File: config.mk
export PLATFORM = ihp-sg13g2
export DESIGN_NAME = pc_update_unit_flat
export DESIGN_NICKNAME = d
export VERILOG_FILES = /design/src/rtl/pc_update_if.sv /design/src/rtl/pc_update_unit.sv /design/src/flat_wrapper.sv
export SDC_FILE = /design/constraint.sdc
export NUM_CORES = 1
export LEC_CHECK = 0
export BUFFER_PORTS_ARGS = -buffer_cell sg13g2_buf_1
export CELL_PAD_IN_SITES_DETAIL_PLACEMENT = 0
export CELL_PAD_IN_SITES_GLOBAL_PLACEMENT = 2
export CORE_ASPECT_RATIO = 1.75
export CORE_MARGIN = 20
export CORE_UTILIZATION = 34
export DETAILED_ROUTE_END_ITERATION = 7
export PLACE_DENSITY = 0.82
export SLEW_MARGIN = 20
export SYNTH_ARGS = -nofsm -noshare
export SYNTH_HDL_FRONTEND = slang
export SYNTH_SLANG_ARGS = --single-unit
File: constraint.sdc
create_clock -name clk -period 3.2 [get_ports clk]
set_clock_uncertainty 0.1 [all_clocks]
set_input_delay 0.48 -clock clk [delete_from_list [all_inputs] [get_ports clk]]
set_output_delay 0.48 -clock clk [all_outputs]
set_load 0.05 [all_outputs]
File: src/rtl/pc_update_if.sv
// pc_update_if -- bundle between the control FSM / datapath and the PC update
// unit.
//
// Control side (master) drives:
//   PCWrite, PCWriteCond, PCSource, Branch, TargetLoad, imm, jump_field,
//   alu_result.
// PC unit side (slave) drives:
//   PC, PC_plus4, Target, Taken, Fault.
interface pc_update_if #(
  parameter int word_size = 32
);
  logic                 PCWrite;
  logic                 PCWriteCond;
  logic [1:0]           PCSource;
  logic                 Branch;
  logic                 TargetLoad;
  logic [word_size-1:0] imm;
  logic [25:0]          jump_field;
  logic [word_size-1:0] alu_result;
  logic [word_size-1:0] PC;
  logic [word_size-1:0] PC_plus4;
  logic [word_size-1:0] Target;
  logic                 Taken;
  logic                 Fault;

  modport master (
    output PCWrite, PCWriteCond, PCSource, Branch, TargetLoad, imm,
           jump_field, alu_result,
    input  PC, PC_plus4, Target, Taken, Fault
  );

  modport slave (
    input  PCWrite, PCWriteCond, PCSource, Branch, TargetLoad, imm,
           jump_field, alu_result,
    output PC, PC_plus4, Target, Taken, Fault
  );
endinterface

File: src/rtl/pc_update_unit.sv
// pc_update_unit -- program counter and branch-target register for a
// multi-cycle CPU.
//
// Ports:
//   clk  : single clock, all state changes on posedge
//   rst  : synchronous active-high reset
//   bus  : pc_update_if.slave
//          inputs  : PCWrite, PCWriteCond, PCSource, Branch, TargetLoad,
//                    imm (word offset), jump_field, alu_result
//          outputs : PC, Target, Taken, Fault (registered),
//                    PC_plus4 (combinational from PC only)
//
// A selected candidate that is not word aligned is never loaded; it raises a
// sticky Fault that freezes the PC until reset.
module pc_update_unit #(
  parameter int                   word_size    = 32,
  parameter logic [word_size-1:0] reset_vector = 32'h0000_0000
) (
  input  logic          clk,
  input  logic          rst,
  pc_update_if.slave    bus
);

  logic [word_size-1:0] pc_q, pc_d;
  logic [word_size-1:0] target_q, target_d;
  logic                 taken_q, taken_d;
  logic                 fault_q, fault_d;

  logic [word_size-1:0] pc_plus4_s;
  logic [word_size-1:0] jump_addr_s;
  logic [word_size-1:0] src_mux_s;
  logic [word_size-1:0] cand_s;
  logic                 update_sel_s;
  logic                 cond_path_s;

  // Sequential increment and jump address depend only on the current PC.
  always_comb begin
    pc_plus4_s  = pc_q + word_size'(4);
    jump_addr_s = {pc_plus4_s[word_size-1:28], bus.jump_field, 2'b00};
  end

  // Next-state: candidate selection, alignment check, sticky fault, target.
  always_comb begin
    pc_d         = pc_q;
    target_d     = target_q;
    taken_d      = 1'b0;
    fault_d      = fault_q;
    src_mux_s    = pc_plus4_s;
    cand_s       = pc_plus4_s;
    update_sel_s = 1'b0;
    cond_path_s  = 1'b0;

    case (bus.PCSource)
      2'b00:   src_mux_s = pc_plus4_s;
      2'b01:   src_mux_s = bus.alu_result;
      2'b10:   src_mux_s = jump_addr_s;
      2'b11:   src_mux_s = target_q;
      default: src_mux_s = pc_plus4_s;
    endcase

    // PCWrite wins; Branch only matters on the conditional path.
    if (bus.PCWrite) begin
      update_sel_s = 1'b1;
      cand_s       = src_mux_s;
    end else if (bus.PCWriteCond && bus.Branch) begin
      update_sel_s = 1'b1;
      cond_path_s  = 1'b1;
      cand_s       = target_q;
    end else begin
      update_sel_s = 1'b0;
      cand_s       = pc_plus4_s;
    end

    // Once faulted, the PC is frozen regardless of strobes.
    if (fault_q) begin
      pc_d = pc_q;
    end else if (update_sel_s) begin
      if (cand_s[1:0] == 2'b00) begin
        pc_d    = cand_s;
        taken_d = cond_path_s;
      end else begin
        fault_d = 1'b1;
      end
    end else begin
      pc_d = pc_q;
    end

    // Target is always computed from the pre-edge PC.
    if (bus.TargetLoad) begin
      target_d = pc_plus4_s + (bus.imm << 2);
    end else begin
      target_d = target_q;
    end
  end

  // State registers with synchronous reset.
  always_ff @(posedge clk) begin
    if (rst) begin
      pc_q     <= reset_vector;
      target_q <= '0;
      taken_q  <= 1'b0;
      fault_q  <= 1'b0;
    end else begin
      pc_q     <= pc_d;
      target_q <= target_d;
      taken_q  <= taken_d;
      fault_q  <= fault_d;
    end
  end

  assign bus.PC       = pc_q;
  assign bus.PC_plus4 = pc_plus4_s;
  assign bus.Target   = target_q;
  assign bus.Taken    = taken_q;
  assign bus.Fault    = fault_q;

endmodule

File: src/flat_wrapper.sv
// flat-port wrapper written by rule: the top's interface ports become plain ports
module pc_update_unit_flat 
#(
  parameter int                   word_size    = 32,
  parameter logic [word_size-1:0] reset_vector = 32'h0000_0000
)
  (clk, rst, bus_PCWrite, bus_PCWriteCond, bus_PCSource, bus_Branch, bus_TargetLoad, bus_imm, bus_jump_field, bus_alu_result, bus_PC, bus_PC_plus4, bus_Target, bus_Taken, bus_Fault);
  pc_update_if #(.word_size(word_size)) bus_i ();
  input  logic clk;
  input  logic rst;
  input wire logic [$bits(bus_i.PCWrite)-1:0] bus_PCWrite;
  input wire logic [$bits(bus_i.PCWriteCond)-1:0] bus_PCWriteCond;
  input wire logic [$bits(bus_i.PCSource)-1:0] bus_PCSource;
  input wire logic [$bits(bus_i.Branch)-1:0] bus_Branch;
  input wire logic [$bits(bus_i.TargetLoad)-1:0] bus_TargetLoad;
  input wire logic [$bits(bus_i.imm)-1:0] bus_imm;
  input wire logic [$bits(bus_i.jump_field)-1:0] bus_jump_field;
  input wire logic [$bits(bus_i.alu_result)-1:0] bus_alu_result;
  output wire logic [$bits(bus_i.PC)-1:0] bus_PC;
  output wire logic [$bits(bus_i.PC_plus4)-1:0] bus_PC_plus4;
  output wire logic [$bits(bus_i.Target)-1:0] bus_Target;
  output wire logic [$bits(bus_i.Taken)-1:0] bus_Taken;
  output wire logic [$bits(bus_i.Fault)-1:0] bus_Fault;
  assign bus_i.PCWrite = bus_PCWrite;
  assign bus_i.PCWriteCond = bus_PCWriteCond;
  assign bus_i.PCSource = bus_PCSource;
  assign bus_i.Branch = bus_Branch;
  assign bus_i.TargetLoad = bus_TargetLoad;
  assign bus_i.imm = bus_imm;
  assign bus_i.jump_field = bus_jump_field;
  assign bus_i.alu_result = bus_alu_result;
  assign bus_PC = bus_i.PC;
  assign bus_PC_plus4 = bus_i.PC_plus4;
  assign bus_Target = bus_i.Target;
  assign bus_Taken = bus_i.Taken;
  assign bus_Fault = bus_i.Fault;
  pc_update_unit #(.word_size(word_size), .reset_vector(reset_vector)) u_core (.clk(clk), .rst(rst), .bus(bus_i));
endmodule
==> impl_metrics.ini, run 1 <==
[final_layout]
drive_gt1_share_pct = 4.07
final_common_cell = buf_1
fin_util_pct = 42.6
nets = 1487
antenna_cells = 0
syn_to_final_growth_pct = 22.9
final_cell_mix = buf_1 (316), nor2_1 (144), o21ai_1 (116), a21oi_1 (115), nand2_1 (86)
instances_no_fill = 1401
fillers = 2570
finish.instance_area_um2 = 16200

[yosys]
synthXorXnorAreaFrac_pct = 10.3
synthSimpleGateAreaFrac_pct = 26.4
synth.largest_area_cell = dfrbpq_1
synth_mux_area_share_pct = 6.19
ys_seq_area_share_pct = 24.5
synth_top_area_share_pct = 24.5
postSynthAreaPerCell_um2 = 12.3
synth_comb_area_leader = simple AND/OR/NAND/NOR gates
synth_seq_cells = 66
synth_cell_type_count = 35
synth-compound-area-share_pct = 22.5
syn_area_um2 = 13200
netlist_top_cells_area = dfrbpq_1 (24%), xnor2_1 (9.0%), o21ai_1 (8.0%)
synthCells = 1077
yosysWarnings = 1
synth_ff_type = dfrbpq_1

[critical_path]
worstPathMaxFanout = 7
rrSetupSlack_ps = 190
path_class = reg2reg
reg2reg_depth = 30
cp-end-kind = register
cp.arrival_ps = 3100
worstSetupStartpointType = register
worst_ep_required_time_ps = 3290
cpMostUsedCell = buf_1
slowest_delay_ps = 230
rr_startpoint = u_core.bus.PC[4]
slowest_stage = nor4_2
rr_endpoint = u_core.bus.Target[10]

[sta]
tns_ps = 0
hold_viol = 0
fin_ws_ps = 186
finalMaxSlewViolations = 0
finalSetupViolations = 0
finalCritPeriodShare_pct = 94.2
hold_ws_ps = 201
period_needed_ps = 3010
tightest_slew_ps = 627
max_slew_margin_pct = 75.0
drv_fanout = 1
max_freq_mhz = 332

[global_route]
antenna_found_initial = 0
grt_max_degree = 17
overflow = 0
grt_pass1_vias = 7923
grt_pass1_wl_um = 58900
grt_util_all_layers_pct = 9.32

[route]
wl_metal4_um = 1600
avgViaCountPerCell = 6.03
wl_metal2_um = 23000
post-route-drc-count = 0
vias = 8450
wire_per_inst_um = 29.1
drt_iter0_drc = 541
metal3_length_um = 16100
ant_nets = 0
drt_wl_total_um = 40700
firstDrtPassIters = 4

[run_status]
violations = max-fanout violations
outcome = finished, violations left

[pwr]
total_leakage_power_nw = 1410
ir_drop_uv = 11400
power_mw = 3.24
powerDensity_nw_per_um2 = 200

[clock_network]
cts.clk_slew.worst_paths_ps = 30
clock_latency_ps = 300
cts_tree = built
cts-root-buf = buf_8
cts_buffers = 17
htreeDepth = 4
clockBufferDepth = 2
cts_num_sinks = 66

[floorplan]
dieArea_um2 = 56800
fp.dieH_um = 301
initial_core_util_pct = 34.6
tapCellCount = 0
ioPinCount = 196
die_x_um = 189
core_area_um2 = 38100
fp-row-count = 68

[placement]
dp.cells = 1338
dp_hpwl_um = 33600
placed_area_um2 = 15100
place_congestion = 0.533
dpl_worst_slack_ps = 4.96
io_buffers = 193

[hold_path]
hold_end = u_core.bus.Fault
min-delay-start = u_core.bus.Fault
hold_class = reg2reg
holdPathStages = 2

[run]
maxCapViolations = 0
-- metal layers --
metal   track usage (%)  share of wire (%)  vias up
Metal4           0.0552                3.9        0
Metal1                -                  -     4347
Metal5                0                  0        -
Metal3             12.8                 40      241
Metal2             26.0                 57     3862
-- cells in the mapped netlist (all sizes together), types with 14 or more instances --
library cell    n
a21oi         115
a221oi         30
a22oi          27
and2           18
buf           115
dfrbpq         66
inv            71
mux4           20
nand2          87
nand3          30
nand4          14
nor2          147
nor2b          15
nor3           39
nor4           14
o21ai         116
xnor2          82
-- final cells by class --
| type | instances | area, µm² | area share [%] |
|---|---|---|---|
| tie | 66 | 479 | 2.95 |
| clock buffer | 17 | 749 | 4.62 |
| sequential | 66 | 3240 | 19.9 |
| inverter | 71 | 386 | 2.38 |
| multi-input combinational | 824 | 8660 | 53.4 |
| clock inverter | 14 | 76.2 | 0.470 |
| timing repair buffer | 343 | 2640 | 16.3 |
-- registers in the layout (all words and copies together), names as in the netlist --
register / cells
u_core.bus.Fault: 1
u_core.bus.Target: 32
u_core.bus.PC: 32
u_core.bus.Taken: 1
-- how the worst max path moves through the flow --
stage | startpoint | to | cells past startpoint
after floorplan | u_core.bus.PC[6] | u_core.bus.Target[31] | 15
after global placement | bus_imm[0] | u_core.bus.Target[30] | 16
after detailed placement | u_core.bus.PC[2] | u_core.bus.Target[29] | 16
after CTS | u_core.bus.PC[10] | bus_PC_plus4[28] | 8
after global routing | u_core.bus.PC[4] | u_core.bus.Target[10] | 30
final | u_core.bus.PC[4] | u_core.bus.Target[10] | 30
-- power by group --
group | switching, mW | internal (mW) | total [mW]
registers | 0.0535 | 1.21 | 1.26
clock network | 0.357 | 0.761 | 1.12
logic | 0.571 | 0.294 | 0.865
total | 0.982 | 2.26 | 3.24
-- critical path, delay by kind of cell, from the launching register on --
kind	cells	cell delay, ps
AO/OA/AOI/OAI	6	590
XOR/XNOR	1	120
buffers and inverters	16	1150
flip-flops	1	200
AND/OR/NAND/NOR	7	740
-- kinds of logic (layout without fill, tap and decap cells) --
kind of cell	after synthesis	count (layout)
AND/OR/NAND/NOR	407	407
AO/OA/AOI/OAI	300	300
buffers and inverters	186	445
XOR/XNOR	94	94
flip-flops	66	66
multiplexers	23	23
other	1	66
-- what timing repair did --
item                       4_1_cts  5_1_grt
pin swaps                        3       13
hold buffers                     0        0
setup buffers                    1       31
setup endpoints to repair        3       13
resized for setup                1        6
Note: power is estimated with default switching activity, not from simulation.
==> inputs of run 2 (changes only) <==
--- a/config.mk
+++ b/config.mk
@@ -10,9 +10,9 @@
 export CELL_PAD_IN_SITES_GLOBAL_PLACEMENT = 2
 export CORE_ASPECT_RATIO = 1.75
 export CORE_MARGIN = 20
-export CORE_UTILIZATION = 34
+export CORE_UTILIZATION = 36
 export DETAILED_ROUTE_END_ITERATION = 7
-export PLACE_DENSITY = 0.82
+export PLACE_DENSITY = 0.86
 export SLEW_MARGIN = 20
 export SYNTH_ARGS = -nofsm -noshare
 export SYNTH_HDL_FRONTEND = slang
==> constraint.sdc (replaced) <==
create_clock -name clk -period 3.5 [get_ports clk]
set_clock_uncertainty 0.1 [all_clocks]
set_input_delay 0.525 -clock clk [delete_from_list [all_inputs] [get_ports clk]]
set_output_delay 0.525 -clock clk [all_outputs]
set_load 0.05 [all_outputs]
==> impl_metrics.ini, run 2 (same netlist as run 1, synthesis figures left out) <==
[run_status]
outcome = finished, violations left
violations = max-fanout violations

[placement]
io_buffers = 193
dp_hpwl_um = 32400
place_congestion = 0.532

[route]
wire_per_inst_um = 28.5
ant_nets = 0
drt_wl_total_um = 39000
post-route-drc-count = 0
avgViaCountPerCell = 6.00
wl_metal2_um = 22600
metal3_length_um = 15200
wl_metal4_um = 1150
firstDrtPassIters = 4
vias = 8190
drt_iter0_drc = 608

[clock_network]
cts_num_sinks = 66
clockBufferDepth = 2
cts-root-buf = buf_8
clock_latency_ps = 310
cts_tree = built
cts_buffers = 17
cts.clk_slew.worst_paths_ps = 30
htreeDepth = 4
cts_hold_buf = 0

[global_route]
grt_max_degree = 17
grt_pass1_wl_um = 57600
grt_pass1_vias = 7786
overflow = 0
grt_util_all_layers_pct = 9.55
antenna_found_initial = 0

[critical_path]
rrSetupSlack_ps = 310
worstSetupStartpointType = register
worst_ep_required_time_ps = 2870
cp.arrival_ps = 2610
path_class = reg2out
worstPathMaxFanout = 8
rr_endpoint = u_core.bus.Target[29]
rr_startpoint = u_core.bus.PC[11]
reg2reg_depth = 14
startpoint = u_core.bus.PC[2]
cp-end-kind = output port

[final_layout]
final_common_cell = buf_1
drive_gt1_share_pct = 2.34
final_cell_mix = buf_1 (302), nor2_1 (144), o21ai_1 (116), a21oi_1 (115), nand2_1 (86)
nets = 1451
regArea_um2 = 3230
fin_util_pct = 43.9
multiInputGateArea_um2 = 8650
fillers = 2397
syn_to_final_growth_pct = 19.8
antenna_cells = 0

[sta]
hold_viol = 0
drv_fanout = 1
finalCritPeriodShare_pct = 92.4
finalSetupViolations = 0
tns_ps = 0
tightest_slew_ps = 460
finalMaxSlewViolations = 0
hold_ws_ps = 196
max_slew_margin_pct = 81.7
max_freq_mhz = 309
period_needed_ps = 3230
rsz0062_at_grt = no

[hold_path]
holdPathStages = 2
hold_class = reg2reg
min-delay-start = u_core.bus.Fault
hold_end = u_core.bus.Fault

[pwr]
powerDensity_nw_per_um2 = 185
total_leakage_power_nw = 1300
power_mw = 2.93
ir_drop_uv = 4570

[floorplan]
ioPinCount = 196
dieArea_um2 = 54200
core_area_um2 = 36000
fp.dieH_um = 293
tapCellCount = 0
initial_core_util_pct = 36.6
fp-row-count = 66
die_x_um = 185

[run]
maxCapViolations = 0
[run 2: report_power, final]
group | internal, mW | switching [mW]
combinational | 0.252 | 0.515
sequential | 1.10 | 0.0465
clock | 0.696 | 0.320
total | 2.05 | 0.881
[run 2: how the worst max path moves through the flow]
stage / end
6_report: bus_PC_plus4[30]
5_1_grt: u_core.bus.Target[29]
4_1_cts: bus_PC_plus4[30]
3_5_place_dp: u_core.bus.Target[29]
3_3_place_gp: u_core.bus.Target[29]
2_1_floorplan: u_core.bus.Target[31]
[run 2: worst max-delay path, cell delays in order, from the launching register on]
cell and delay [ps]:
dfrbpq_1 170, buf_1 160, and3_1 250, buf_2 180, nand4_1 210, or4_1 300
or3_1 250, nor4_2 200, nand2_1 110, xnor2_1 210, buf_1 260
[run 2: layout make-up]
cell class / count / share of cell area, %
clock buffer: 17 / 4.74
clock inverter: 14 / 0.482
inverter: 71 / 2.44
multi-input combinational: 824 / 54.7
sequential: 66 / 20.4
tie: 66 / 3.03
timing repair buffer: 307 / 14.2
[run 2: per-stage QoR]
stage / cells / worst slack [ps] / area (µm²)
CTS: 1359 / 55.9 / 15800
finish: 1365 / 266 / 15800
global route: 1365 / 33.5 / 15800
detailed placement: 1328 / 180 / 14900
global placement: 1328 / 209 / 14900
floorplan: 1142 / 575 / 13700
[run 2: layer usage]
layer | track usage (%) | vias up | share of wire (%)
Metal3 | 12.8 | 189 | 39
Metal1 | - | 4274 | -
Metal5 | 0 | - | 0.051
Metal4 | 0 | 3 | 2.9
Metal2 | 27.0 | 3724 | 58
[run 2: what timing repair did]
action | in CTS | in global routing
setup buffers | 0 | 6
endpoints found under the hold margin | 0 | 0
endpoints found under the setup margin | 0 | 3
gates resized for setup | 0 | 1
==> inputs of run 3 (changes only) <==
--- a/config.mk
+++ b/config.mk
@@ -13,6 +13,7 @@
 export CORE_UTILIZATION = 36
 export DETAILED_ROUTE_END_ITERATION = 7
 export PLACE_DENSITY = 0.86
+export SETUP_SLACK_MARGIN = 0.4
 export SLEW_MARGIN = 20
 export SYNTH_ARGS = -nofsm -noshare
 export SYNTH_HDL_FRONTEND = slang
==> impl_metrics.ini, run 3 (same netlist as run 1, synthesis figures left out) <==
[critical_path]
path_class = reg2out
worstSetupStartpointType = register
reg2reg_depth = 15
cp-end-kind = output port
worst_ep_required_time_ps = 2870
rrSetupSlack_ps = 620
rr_startpoint = u_core.bus.PC[9]
worstPathMaxFanout = 8
cp.arrival_ps = 2310
rr_endpoint = u_core.bus.Target[29]

[sta]
tns_ps = 0
finalSetupViolations = 0
drv_fanout = 1
max_freq_mhz = 340
rsz0062_at_grt = yes
hold_viol = 0
period_needed_ps = 2940
tightest_slew_ps = 453
finalMaxSlewViolations = 0
hold_ws_ps = 197
max_slew_margin_pct = 81.9
finalCritPeriodShare_pct = 83.9

[route]
vias = 8299
drt_iter0_drc = 550
post-route-drc-count = 0
drt_wl_total_um = 39200
avgViaCountPerCell = 6.01
ant_nets = 0
firstDrtPassIters = 4
wire_per_inst_um = 28.4

[floorplan]
fp-row-count = 66
tapCellCount = 0
initial_core_util_pct = 36.6
ioPinCount = 196
fp.dieH_um = 293
core_area_um2 = 36000
die_x_um = 185
dieArea_um2 = 54200

[pwr]
clkPwrFrac_pct = 34.6
comb_power_share_pct = 26.3
p_int_mw = 2.05
total_leakage_power_nw = 1290
swShare_pct = 30.0
p_sw_uw = 879
seq_power_share_pct = 39.2
powerDensity_nw_per_um2 = 183
ir_drop_uv = 4470

[hold_path]
hold_class = reg2reg
hold_end = u_core.bus.Fault
holdPathStages = 2
min-delay-start = u_core.bus.Fault

[run_status]
outcome = finished, violations left
violations = max-fanout violations

[final_layout]
regArea_um2 = 3230
fillers = 2386
nets = 1468
drive_gt1_share_pct = 3.84
fin_util_pct = 44.5
instances_no_fill = 1382
antenna_cells = 0
final_common_cell = buf_1
multiInputGateArea_um2 = 8670
syn_to_final_growth_pct = 21.6
final_cell_mix = buf_1 (304), nor2_1 (143), o21ai_1 (116), a21oi_1 (114), nand2_1 (86)

[clock_network]
clock_latency_ps = 310
clockBufferDepth = 2
cts_tree = built
cts-root-buf = buf_8
cts_buffers = 17
cts.clk_slew.worst_paths_ps = 30
htreeDepth = 4
cts_num_sinks = 66

[run]
maxCapViolations = 0

[global_route]
grt_max_degree = 17
grt_util_all_layers_pct = 9.60
overflow = 0
antenna_found_initial = 0
grt_pass1_vias = 7838
grt_pass1_wl_um = 57900

[placement]
dp.cells = 1328
io_buffers = 193
dp_hpwl_um = 32400
place_congestion = 0.532
==> run 3: cell types whose count changed in the layout (fill, tap and decap cells not counted), moves of 2 or more <==
cell / previous run / this run
and3_1: 7 / 5
and3_2: 0 / 2
buf_4: 1 / 7
buf_1: 302 / 304
buf_8: 1 / 3
buf_2: 4 / 11
==> run 3: worst max path at each step <==
stage | start | endpoint | slack [ps] | depth (start not counted)
3_5_place_dp | bus_imm[8] | u_core.bus.Target[29] | 180 | 16
4_1_cts | u_core.bus.PC[4] | u_core.bus.Target[29] | 420 | 16
6_report | u_core.bus.PC[9] | bus_PC_plus4[31] | 560 | 10
5_1_grt | u_core.bus.PC[11] | u_core.bus.Target[29] | 380 | 15
2_1_floorplan | u_core.bus.PC[6] | u_core.bus.Target[31] | 570 | 15
3_3_place_gp | bus_imm[8] | u_core.bus.Target[29] | 210 | 16
==> run 3: routing by layer <==
metal / vias to the layer above / track usage (%) / wire (µm)
Metal5: - / 0 / 0
Metal4: 0 / 0.0993 / 1240
Metal2: 3794 / 27.2 / 22700
Metal3: 202 / 12.8 / 15300
Metal1: 4303 / - / -
==> run 3: repair_timing <==
action                                  4_1_cts  5_1_grt
pin swaps                                    11       12
endpoints found under the setup margin       12       14
setup buffers                                14        9
resized for setup                             7       13
hold buffers                                  0        0
==> run 3: critical path: stages (launching register included) <==
cell,delay (ps)
dfrbpq_1,280
buf_2,170
and2_1,150
nand4_1,170
buf_1,120
or4_1,240
or3_2,230
nor4_2,190
nand3_1,130
xnor2_1,190
buf_8,140
==> run 3: stage by stage <==
stage	cell area, µm²	worst slack [ps]	power (mW)
final	16000	562	2.93
after CTS	15900	419	2.96
after detailed placement	14900	180	1.92
after global placement	14900	209	1.92
after floorplan	13700	575	1.72
after global routing	16000	380	3.07
==> run 3: layout make-up <==
class                   count  share of cell area, %
clock inverters            14                  0.475
repair buffers            324                   15.3
tie cells                  66                   2.99
inverters                  71                   2.41
multi-input cells         824                   54.0
flip-flops and latches     66                   20.1
clock buffers              17                   4.67
==> run 3: power groups by stage <==
| stage | clock network, mW | logic, mW | registers (mW) |
|---|---|---|---|
| after floorplan | 0 | 0.477 | 1.24 |
| after global placement | 0 | 0.762 | 1.16 |
| after detailed placement | 0 | 0.764 | 1.16 |
| after CTS | 1.04 | 0.772 | 1.15 |
| after global routing | 1.07 | 0.846 | 1.16 |
| final | 1.01 | 0.771 | 1.15 |
